[src/rtl/serial_word_collector.sv]
// Serial-to-parallel word assembler with a one-entry valid/ready output slot.
// A second completed word is parked in the shift register (FULL) until the slot frees up.
module serial_word_collector #(
    parameter int WIDTH = 7,
    parameter int CNT_W = 8
) (
    input  logic             clk,
    input  logic             rst,
    input  logic             ser_in,
    input  logic             ser_valid,
    output logic             ser_ready,
    input  logic             flush,
    output logic [WIDTH-1:0] word_out,
    output logic             word_valid,
    input  logic             word_ready,
    output logic [CNT_W-1:0] words_done
);

    localparam int BW = (WIDTH > 2) ? $clog2(WIDTH) : 1;

    typedef enum logic {
        COLLECT,
        FULL
    } state_t;

    state_t           state;
    state_t           state_next;
    logic [WIDTH-1:0] sh;
    logic [BW-1:0]    bit_cnt;
    logic [WIDTH-1:0] complete;
    logic             slot_free;
    logic             xfer;
    logic             last_bit;
    logic             load_new;
    logic             load_sh;

    assign slot_free = !word_valid || word_ready;
    assign xfer      = word_valid && word_ready;
    assign complete  = {sh[WIDTH-2:0], ser_in};
    assign last_bit  = (bit_cnt == BW'(WIDTH - 1));

    always_ff @(posedge clk) begin
        if (rst) begin
            state <= COLLECT;
        end else begin
            state <= state_next;
        end
    end

    // ser_ready depends only on state (and reset), never on word_ready.
    always_comb begin
        state_next = state;
        ser_ready  = 1'b0;
        load_new   = 1'b0;
        load_sh    = 1'b0;
        case (state)
            COLLECT: begin
                ser_ready = !rst;
                if (ser_valid && !flush && last_bit) begin
                    if (slot_free) begin
                        load_new = 1'b1;
                    end else begin
                        state_next = FULL;
                    end
                end
            end
            FULL: begin
                if (slot_free) begin
                    load_sh    = 1'b1;
                    state_next = COLLECT;
                end
            end
            default: state_next = COLLECT;
        endcase
    end

    always_ff @(posedge clk) begin
        if (rst) begin
            sh         <= '0;
            bit_cnt    <= '0;
            word_out   <= '0;
            word_valid <= 1'b0;
            words_done <= '0;
        end else begin
            if (state == COLLECT) begin
                if (flush) begin
                    sh      <= '0;
                    bit_cnt <= '0;
                end else if (ser_valid) begin
                    sh      <= complete;
                    bit_cnt <= last_bit ? '0 : bit_cnt + 1'b1;
                end
            end

            if (load_new) begin
                word_out <= complete;
            end else if (load_sh) begin
                word_out <= sh;
            end

            // A reload in the same cycle as a transfer keeps the slot occupied.
            if (load_new || load_sh) begin
                word_valid <= 1'b1;
            end else if (xfer) begin
                word_valid <= 1'b0;
            end

            if (xfer) begin
                words_done <= words_done + 1'b1;
            end
        end
    end

endmodule

[config.mk]
export PLATFORM = asap7
export DESIGN_NAME = serial_word_collector
export DESIGN_NICKNAME = d
export VERILOG_FILES = /design/src/rtl/serial_word_collector.sv
export SDC_FILE = /design/constraint.sdc
export NUM_CORES = 1
export LEC_CHECK = 0
export BUFFER_PORTS_ARGS = -buffer_cell BUFx3_ASAP7_75t_R
export CAP_MARGIN = 25
export CORE_MARGIN = 1
export CORE_UTILIZATION = 35
export CORNER = BC
export CTS_CLUSTER_SIZE = 20
export DETAILED_ROUTE_END_ITERATION = 16
export GPL_TIMING_DRIVEN = 0
export PLACE_DENSITY = 0.59
export SLEW_MARGIN = 15
export SYNTH_ARGS = -nofsm -noshare
export SYNTH_HDL_FRONTEND = slang
export SYNTH_SLANG_ARGS = --single-unit
[constraint.sdc]
# times in ps, capacitances in fF
create_clock -name clk -period 200 [get_ports clk]
set_input_delay 10 -clock clk [delete_from_list [all_inputs] [get_ports clk]]
set_output_delay 10 -clock clk [all_outputs]
set_load 5 [all_outputs]
Word-level counts from Yosys, hierarchy flattened
Index checks and enable logic that the tools add are counted.

storage, ports and cells
  register bits = 27
  input bits = 6
  logic and storage cells = 39
  output and inout bits = 17

operators by class
  multiplexer cells = 17
  bitwise operators = 1
  $add $sub $neg = 2
  reductions and logical operators = 12
  eq/ne operators = 1

operators by type and width
  cell                   number
  $mux W7                4
  $mux W1                9
  $mux W3                3
  $add A8 B1 Y8 const B  1
  $reduce_bool A2 Y1     3
  $add A3 B1 Y3 const B  1
  $eq A3 B3 Y1 const B   1
  $logic_and A1 B1 Y1    3
  $logic_not A1 Y1       3
  $logic_or A1 B1 Y1     2
  $pmux W1 S2            1
  $reduce_and A2 Y1      1
  $not A1 Y1             1

Depth between registers and ports, before layout
Gate-level depths: netlist of the first run.

  word-level depth = 7
  gate-level depth with buffers = 5

Worst setup path before layout of the first run
OpenSTA, ideal clock, no wires.

  path kind = reg-to-reg
  from = register words_done[4]
  to = register words_done[7]
  path buffers = 0
  cell stages (with the launch flop) = 5
  period minus slack after synthesis = 165.7 ps
  setup slack = 34.3 ps
  setup time = 15.4 ps
  data required time = 184.6 ps
  data arrival time = 150.3 ps
  path through = DFFHQNx1 OR4x1 OR5x1 OR4x1 NAND2x1

on the way
  cells in the longest elaborated chain, start to end = 1

RTL lines
  element                 line  source
  from (decl)             16    output logic [CNT_W-1:0] words_done
  from (signal assigned)  109   words_done <= words_done + 1'b1;
  $add A8 B1 Y8           109

Every way passes these cells.
A chain may end at the register's enable or synchronous reset.

Worst setup path after layout of the first run
Ends and elaborated chain as after synthesis.

==> metrics.md, run 1 <==
| Metric | Value |
|---|---|
| Vias | ~1400 |
| Critical Path Start Type | flop |
| Die height | about 9.4 um |
| Fmax | a little under 6 GHz |
| DP HPWL | approximately 260 um |
| Peak supply drop | about 0.0032 V |
| Drt via density | between 5 and 6 |
| Slew @ Worst Pin | 51.89 ps |
| CP Data Arrival Time | between 200 and 250 ps |
| Dominant cell type by area after synthesis | DFFHQNx1 |
| Top cell types by occurrence after synthesis | DFFHQNx1, INVx1, OA21x2 |
| Synthesis-stage register bit count | 27 |
| Final hold violation count | 0 |
| Final Non-Filler Cells | 231 |
| CTS sink cnt | 27 |
| Minimum clock period | approximately 170 ps |
| Clk root buf | BUFx2 |
| Largest net degree at the start of global routing | 16 |
| Post-CTS setup buffer count | 0 |
| I/O pins | 23 |
| Synth unique cells | 23 |
| CP required | between 200 and 250 ps |
| Grt total ovfl | 0 |
| Die area | 88.27 um2 |
| Power Total | 349.9 uW |
| Drt drc | 0 |
| Share of layout cells above drive strength 1 | 0.3785 |
| Yosys Warn Count | 1 |
| Seq/Total Area, Yosys | 0.4113 |
| Min-Delay Path Class | primary input to flop |
| Row Count | 27 |
| Worst skew pair latency | 38 ps |
| Mapped Cells | 149 |
| Top-count cell post-synth | DFFHQNx1 |
| Max H-tree Level | 1 |
| Final setup vio count | 0 |
| Clock tree buffer depth | 2 |
| Drt total wl | 346 um |
| Router iterations before antenna repair | 2 |
| Global placement routability congestion | ~0.5 |
| Critical path peak fanout | 4 |
| CP Capture Type | flop |
| Number of global-route vias before repair | ~1400 |
| Syn nets | about 160 |
| Lkg Pwr | ~15 nW |
| ANT nets after route | 0 |
| Clock skew after layout | 3.950 ps |
| Clock-pin slew on the worst setup and hold paths | about 36 ps |
| Post-cts resize count | 0 |
| Ys flop type | DFFHQNx1 |
| Setup TNS | 0 ps |
| Largest cells by area after synthesis | DFFHQNx1, OA21x2, NOR2x1, INVx1, OAI22x1 |
| GR Util All Layers | 0.04889 |
| Num CTS Buffers | 3 |
| # diodes | 0 |
| Synth Area per Inst | ~0.13 um2 |
| Post-layout util | 0.4338 |
| Initial Util | 0.3576 |
| Multi-input combinational cell area | 9.812 um2 |
| First-pass GRT wire length | approximately 560 um |
| Post-Syn Area | around 19 um2 |
| Post-synth ARST share | 0 |
| Seq. cell area | just under 8 um2 |
| 1st-iter DRT viols | 50 |
| Hold buffer count at CTS | 3 |
| Wirelength per Cell | about 1.5 um |
| Nets | ~180 |
| Area Overhead vs Synth | 21.32% |
| Power Density | between 15000 and 20000 nW/um2 |
| Slew Viols, Final | 0 |
| Worst rel slew slack | 0.8379 |
| Die X | about 9.4 um |
| Maxcap violations | 0 |
| Total core area | ~54 um2 |
| Status | finished, final reports clean |
| Crit Path Class | flop to flop |
| Fin crit share | 0.8635 |
| Placed cells | 224 |
| Fill cell count | roughly 300 |
| Hold slack | around 2.6 ps |
| Port Buffers | 21 |
| CTS tree | done |
| RSZ-0062 raised after global routing | false |
| Area share of the largest cell type after synthesis | 0.4113 |
[state kept, by name, summed over array words and instances, names as in the netlist]
name	count
word_valid	1
word_out	7
bit_cnt	3
state	1
sh	7
words_done	8
[area by class of cell]
class	count	area share
Buffer	6	0.01946
Clock buffer	4	0.01946
Inverter	23	0.04331
Multi-Input combinational cell	93	0.4225
Sequential cell	27	0.3390
Tap cell	54	0.06780
Timing Repair Buffer	24	0.08851
[cells by family after synthesis]
kind of cell,count (synthesis),share of synthesized area
AND/OR/NAND/NOR,52,0.2490
flip-flops,27,0.4113
AO/OA/AOI/OAI,38,0.2384
XOR/XNOR,3,0.02513
buffers and inverters,29,0.07616
[metrics by stage]
stage | area (um2) | setup WS (ps)
floorplan | 19.14 | 34.32
CTS | 23.23 | 28.38
global route | 23.23 | 22.75
detailed placement | 22.56 | 28.34
global placement | 22.56 | 29.52
finish | 23.23 | 27.29
[final timing paths]
| check | startpoint | end | slack [ps] | cells past startpoint |
|---|---|---|---|---|
| worst max register to register | words_done[4] | words_done[7] | 27 | 4 |
| worst min register to register | words_done[5] | words_done[5] | 42 | 1 |
| worst max-delay path | words_done[4] | words_done[7] | 27 | 4 |
| worst min-delay path | rst | words_done[7] | 3 | 4 |
[cells in the final DEF (no fill, tap or decap), drive strengths merged]
cell type  instances
NAND2              2
OA31               2
OR3                8
AND5               2
BUF               34
OR5                3
OA21              13
AND2               6
DFFHQN            27
AND3               6
AO21               2
OR2                8
XNOR2              3
NOR2              12
AO32               6
OR4                3
INV               23
OAI21              5
OAI22              6
AND4               2
AOI21              3
OA211              1
[critical path, cell delays in order (launching register included)]
cell      delay (ps)
DFFHQNx1          51
OR4x1             29
OR5x1             45
OR4x1             31
NAND2x1            8
[per-layer routing]
metal / vias to the layer above / track usage / routed length, um / part of all wire
M7: - / 0 / 0 / 0
M6: 0 / 0 / 0 / 0
M5: 0 / 0.01801 / 9 / 0.026
M4: 11 / 0.01490 / 25 / 0.072
M3: 62 / 0.1008 / 170 / 0.49
M2: 739 / 0.1031 / 140 / 0.40
M1: 571 / - / - / -
[report_power, final]
part / total [mW] / internal (mW) / switching, mW
registers: 0.206 / 0.204 / 0.00171
clock network: 0.119 / 0.0548 / 0.0638
logic: 0.0257 / 0.0108 / 0.0149
(Power assumes the default switching activity.)
==> inputs of run 2 (changes only) <==
--- a/config.mk
+++ b/config.mk
@@ -8,12 +8,12 @@
 export BUFFER_PORTS_ARGS = -buffer_cell BUFx3_ASAP7_75t_R
 export CAP_MARGIN = 25
 export CORE_MARGIN = 1
-export CORE_UTILIZATION = 35
+export CORE_UTILIZATION = 30
 export CORNER = BC
 export CTS_CLUSTER_SIZE = 20
 export DETAILED_ROUTE_END_ITERATION = 16
 export GPL_TIMING_DRIVEN = 0
-export PLACE_DENSITY = 0.59
+export PLACE_DENSITY = 0.53
 export SLEW_MARGIN = 15
 export SYNTH_ARGS = -nofsm -noshare
 export SYNTH_HDL_FRONTEND = slang
==> metrics.md, run 2 (same netlist as run 1, synthesis figures left out) <==
| Metric | Value |
|---|---|
| Status | finished, final reports clean |
| Maxcap violations | 0 (unchanged) |
| Critical path peak fanout | 4 (unchanged) |
| Num CTS Buffers | 3 (unchanged) |
| Final setup vio count | 0 (unchanged) |
| ANT nets after route | 0 (unchanged) |
| M2 wire length | 138 um (-1.4%) |
| Global placement routability congestion | 0.5291 (+3.2%) |
| Worst rel slew slack | 0.8352 (-0.002673) |
| Grt total ovfl | 0 (unchanged) |
| Setup TNS | 0 ps (unchanged) |
| # diodes | 0 (unchanged) |
| CP required | 230 ps (-3 ps) |
| Number of global-route vias before repair | 1317 (-5.7%) |
| Final hold violation count | 0 (unchanged) |
| CP Capture Type | flop |
| Sw frac | 0.2312 (+0.001392) |
| Worst skew pair latency | 38 ps (about the same) |
| Vias | 1374 (-0.65%) |
| Largest net degree at the start of global routing | 16 (unchanged) |
| Die X | 9.988 um (+6.3%) |
| GR Util All Layers | 0.04266 (-0.006229) |
| Router iterations before antenna repair | 3 (+1) |
| Wirelength per Cell | 1.426 um (-4.8%) |
| M4 WL post-DR | 26 um (+4.0%) |
| Clock skew after layout | 2.249 ps (-1.701 ps) |
| Slew Viols, Final | 0 (unchanged) |
| Internal power | 269.6 uW (about the same) |
| Peak supply drop | 0.004386 V (+36%) |
| Most common cell after layout, fill and taps aside | DFFHQNx1 |
| Most frequent cells in the layout | DFFHQNx1, INVx1, BUFx3 |
| CTS tree | done |
| Lkg Pwr | 14.90 nW (unchanged) |
| Total core area | 62.15 um2 (+16%) |
| Drt total wl | 335 um (-3.2%) |
| Initial Util | 0.3080 (-0.04957) |
| Clock-pin slew on the worst setup and hold paths | 36 ps (about the same) |
| Share of layout cells above drive strength 1 | 0.3785 (unchanged) |
| First-pass GRT wire length | 564 um (unchanged) |
| Nets | 184 (unchanged) |
| Largest reg by FF count | words_done |
| Top flop regs | words_done x8, sh x7, word_out x7 |
| Area Overhead vs Synth | 21.93% |
| Max reg flops | 8 (unchanged) |
| Clock tree buffer depth | 2 (unchanged) |
| CTS sink cnt | 27 (unchanged) |
| Critical Path Start Type | flop |
| RSZ-0062 raised after global routing | false |
| Switch Pwr | 81.07 uW (+0.82%) |
| Crit Path Class | flop to flop |
| Drt drc | 0 (unchanged) |
| Hold slack | 2.886 ps (+0.2373 ps) |
| Power Density | 15020 nW/um2 (-0.28%) |
| Fin crit share | 0.8605 (-0.003012) |
| CP Data Arrival Time | 202 ps (-3 ps) |
| Part of the power in registers | 0.586 (-0.002) |
| Gate power share | 0.073 (about the same) |
| 1st-iter DRT viols | 19 (-62%) |
| Row Count | 29 (+7.4%) |
| I/O pins | 23 (unchanged) |
| Max H-tree Level | 1 (unchanged) |
| Port Buffers | 21 (unchanged) |
| M3 routed WL | 160 um (-5.9%) |
| Slew @ Worst Pin | 52.74 ps (+0.8551 ps) |
| DP HPWL | 260.9 um (+1.0%) |
| Die height | 9.988 um (+6.3%) |
| Min-Delay Path Class | primary input to flop |
| Drt via density | 5.847 (-2.3%) |
| Die area | 99.76 um2 (+13%) |
| Post-cts resize count | 0 (unchanged) |
| Minimum clock period | 172.1 ps (-0.6024 ps) |
| Fmax | 5.810 GHz (+0.35%) |
| Clk root buf | BUFx2 |
| Clk pwr share | 0.341 (+0.002) |
[run 2: cell counts in the layout (fill, tap and decap cells not counted)]
No cell type changed its count.
[run 2: repair_timing]
action,in CTS,in global routing
hold buffers,3,0
hold endpoints to repair,9,0
setup buffers,0,0
[run 2: path summary, 6_finish.rpt]
check	start	endpoint	slack, ps	cells after the start
setup / recovery	words_done[4]	words_done[7]	28	4
hold / removal	rst	words_done[7]	3	4
setup reg to reg	words_done[4]	words_done[7]	28	4
hold reg to reg	words_done[5]	words_done[5]	41	1
[run 2: stage by stage]
step	cells	util	instance area, um2	power (mW)	setup WS (ps)
after floorplan	149	-	19.14	0.2316	34.32
after CTS	235	0.3756	23.34	0.3518	27.69
after global placement	228	0.3648	22.67	0.2380	29.51
after global routing	235	0.3756	23.34	0.3592	24.08
final	235	0.3756	23.34	0.3507	27.90
after detailed placement	228	0.3648	22.67	0.2380	28.47
[run 2: routing by layer]
metal / vias up / global-route usage / part of all wire
M1: 571 / - / -
M2: 729 / 0.09804 / 0.41
M3: 60 / 0.08244 / 0.48
M4: 14 / 0.01602 / 0.078
M5: 0 / 0.01071 / 0.027
M6: 0 / 0 / 0
M7: - / 0 / 0
[run 2: critical path: stages (launching register included)]
cell and delay (ps):
DFFHQNx1 51, OR4x1 29, OR5x1 45, OR4x1 31, NAND2x1 8
[run 2: final cells by class]
type | count | area [um2]
fillers | 325 | 38.81
multi-input cells | 93 | 9.812
flip-flops and latches | 27 | 7.873
repair buffers | 24 | 2.056
well taps | 58 | 1.691
inverters | 23 | 1.006
clock buffers | 4 | 0.4520
plain buffers | 6 | 0.4520
[run 2: power by group through the flow]
| stage | clock, mW | combinational (mW) | sequential (mW) |
|---|---|---|---|
| floorplan | 0 | 0.0183 | 0.213 |
| global placement | 0 | 0.0245 | 0.214 |
| detailed placement | 0 | 0.0245 | 0.214 |
| CTS | 0.120 | 0.0258 | 0.206 |
| global route | 0.126 | 0.0269 | 0.206 |
| finish | 0.119 | 0.0256 | 0.206 |
==> inputs of run 3 (changes only) <==
--- a/config.mk
+++ b/config.mk
@@ -13,6 +13,7 @@
 export CTS_CLUSTER_SIZE = 20
 export DETAILED_ROUTE_END_ITERATION = 16
 export GPL_TIMING_DRIVEN = 0
+export HOLD_SLACK_MARGIN = 5.0
 export PLACE_DENSITY = 0.53
 export SLEW_MARGIN = 15
 export SYNTH_ARGS = -nofsm -noshare
==> metrics.md, run 3 (same netlist as run 1, synthesis figures left out) <==
| Metric | Value |
|---|---|
| Status | finished, final reports clean |
| Top flop regs | words_done x8, sh x7, word_out x7 |
| Critical path's slowest cell | DFFHQNx1 |
| CP required | 229 ps (about the same) |
| RR Endpoint | words_done[7] |
| Router iterations before antenna repair | 3 (unchanged) |
| Wirelength per Cell | 1.425 um (about the same) |
| Hold Crit Start | flush |
| Max stage delay on crit path | 51 ps (about the same) |
| Hold path depth | 4 (unchanged) |
| Clock skew after layout | 2.372 ps (+0.1223 ps) |
| Lkg Pwr | 15.11 nW (+1.5%) |
| Slew @ Worst Pin | 52.55 ps (-0.1879 ps) |
| Fin crit share | 0.8615 (+0.001002) |
| Most frequent cells in the layout | DFFHQNx1, INVx1, BUFx3 |
| Peak supply drop | 0.004392 V (+0.14%) |
| Critical Path Start Type | flop |
| Crit Path Class | flop to flop |
| Share of layout cells above drive strength 1 | 0.3956 (+0.01707) |
| Area Overhead vs Synth | 23.84% |
| Worst skew pair latency | 38 ps (about the same) |
| Hold endpoint | sh[0] |
| Vias | 1413 (+2.8%) |
| CP Capture Type | flop |
| Power Density | 14870 nW/um2 (-1.0%) |
| M2 wire length | 142 um (+2.9%) |
| Fmax | 5.804 GHz (-0.12%) |
| Max reg flops | 8 (unchanged) |
| # diodes | 0 (unchanged) |
| Reg2reg start | words_done[4] |
| Largest net degree at the start of global routing | 16 (unchanged) |
| Largest reg by FF count | words_done |
| DP HPWL | 260.9 um (unchanged) |
| Row Count | 29 (unchanged) |
| M4 WL post-DR | 23 um (-12%) |
| CTS tree | done |
| Total core area | 62.15 um2 (unchanged) |
| Most frequent CP cell | OR4x1 |
| CP Data Arrival Time | 202 ps (about the same) |
| Port Buffers | 21 (unchanged) |
| R2r setup slk | 28 ps (about the same) |
| Drt drc | 0 (unchanged) |
| First-pass GRT wire length | 570 um (+1.1%) |
| Slew Viols, Final | 0 (unchanged) |
| Min-Delay Path Class | primary input to flop |
| Number of global-route vias before repair | 1330 (+0.99%) |
| Clock-pin slew on the worst setup and hold paths | 35 ps (about the same) |
| Placed cells | 228 (unchanged) |
| Critical path peak fanout | 4 (unchanged) |
| Clk root buf | BUFx2 |
| Setup TNS | 0 ps (unchanged) |
| Drt via density | 5.888 (+0.70%) |
| GR Util All Layers | 0.04310 (+0.0004339) |
| Grt total ovfl | 0 (unchanged) |
| Worst rel slew slack | 0.8358 (about the same) |
| Maxcap violations | 0 (unchanged) |
| M3 routed WL | 167 um (+4.4%) |
| Post-CTS setup buffer count | 0 (unchanged) |
| RSZ-0062 raised after global routing | false |
| Final setup vio count | 0 (unchanged) |
| Nets | 189 (+2.7%) |
| Clock tree buffer depth | 2 (unchanged) |
| Most common cell after layout, fill and taps aside | DFFHQNx1 |
| Final hold violation count | 0 (unchanged) |
| Drt total wl | 342 um (+2.1%) |
| CTS sink cnt | 27 (unchanged) |
| Cell breakdown of the critical path | OR4x1 > OR5x1 > OR4x1 > NAND2x1 |
| Initial Util | 0.3080 (unchanged) |
| Max H-tree Level | 1 (unchanged) |
| Die X | 9.988 um (unchanged) |
| Reg2reg path depth | 4 (unchanged) |
| Global placement routability congestion | 0.5291 (unchanged) |
| Minimum clock period | 172.3 ps (+0.2004 ps) |
| 1st-iter DRT viols | 10 (-9) |
| ANT nets after route | 0 (unchanged) |
| I/O pins | 23 (unchanged) |
| Power Total | 352.5 uW (+0.52%) |
| Final Non-Filler Cells | 240 (+2.1%) |
| Die area | 99.76 um2 (unchanged) |
| Die height | 9.988 um (unchanged) |
| Num CTS Buffers | 3 (unchanged) |
run 3: area by class of cell:
| class | instances | area, um2 |
|---|---|---|
| Fill cell | 327 | 38.45 |
| Inverter | 23 | 1.006 |
| Clock buffer | 4 | 0.4520 |
| Tap cell | 58 | 1.691 |
| Multi-Input combinational cell | 93 | 9.812 |
| Sequential cell | 27 | 7.873 |
| Buffer | 6 | 0.4520 |
| Timing Repair Buffer | 29 | 2.420 |
run 3: how the worst max path moves through the flow:
stage | from | end | slack [ps] | cells past startpoint
after global routing | words_done[4] | words_done[7] | 24 | 4
after CTS | words_done[4] | words_done[7] | 28 | 4
final | words_done[4] | words_done[7] | 28 | 4
after global placement | words_done[4] | words_done[7] | 30 | 4
after floorplan | words_done[4] | words_done[7] | 34 | 4
after detailed placement | words_done[4] | words_done[7] | 28 | 4
run 3: layer usage:
layer / track usage / vias up / part of all wire
M6: 0 / 0 / 0
M4: 0.01602 / 14 / 0.067
M1: - / 581 / -
M2: 0.1003 / 763 / 0.42
M3: 0.08244 / 55 / 0.49
M7: 0 / - / 0
M5: 0.01071 / 0 / 0.026
run 3: what timing repair did:
item,CTS,global route
setup endpoints to repair,0,0
hold buffers,7,1
endpoints found under the hold margin,11,1
gates resized for setup,0,0
run 3: metrics by stage:
stage / area (um2) / setup WS (ps) / utilization / hold WS [ps]
finish: 23.71 / 27.70 / 0.3814 / 7.380
global route: 23.71 / 24.08 / 0.3814 / 6.288
CTS: 23.63 / 27.69 / 0.3802 / 5.901
global placement: 22.67 / 29.51 / 0.3648 / 35.78
floorplan: 19.14 / 34.32 / - / 24.01
detailed placement: 22.67 / 28.47 / 0.3648 / 35.30
run 3: power by group:
group | internal [mW] | leakage (nW) | total, mW | switching, mW
sequential | 0.204 | 4.45 | 0.206 | 0.00166
clock | 0.0548 | 0.359 | 0.119 | 0.0642
combinational | 0.0124 | 10.3 | 0.0278 | 0.0154
run 3: critical path: cells and delay by family (launching register included):
kind / cells / cell delay, ps
AND/OR/NAND/NOR: 4 / 112
flip-flops: 1 / 51
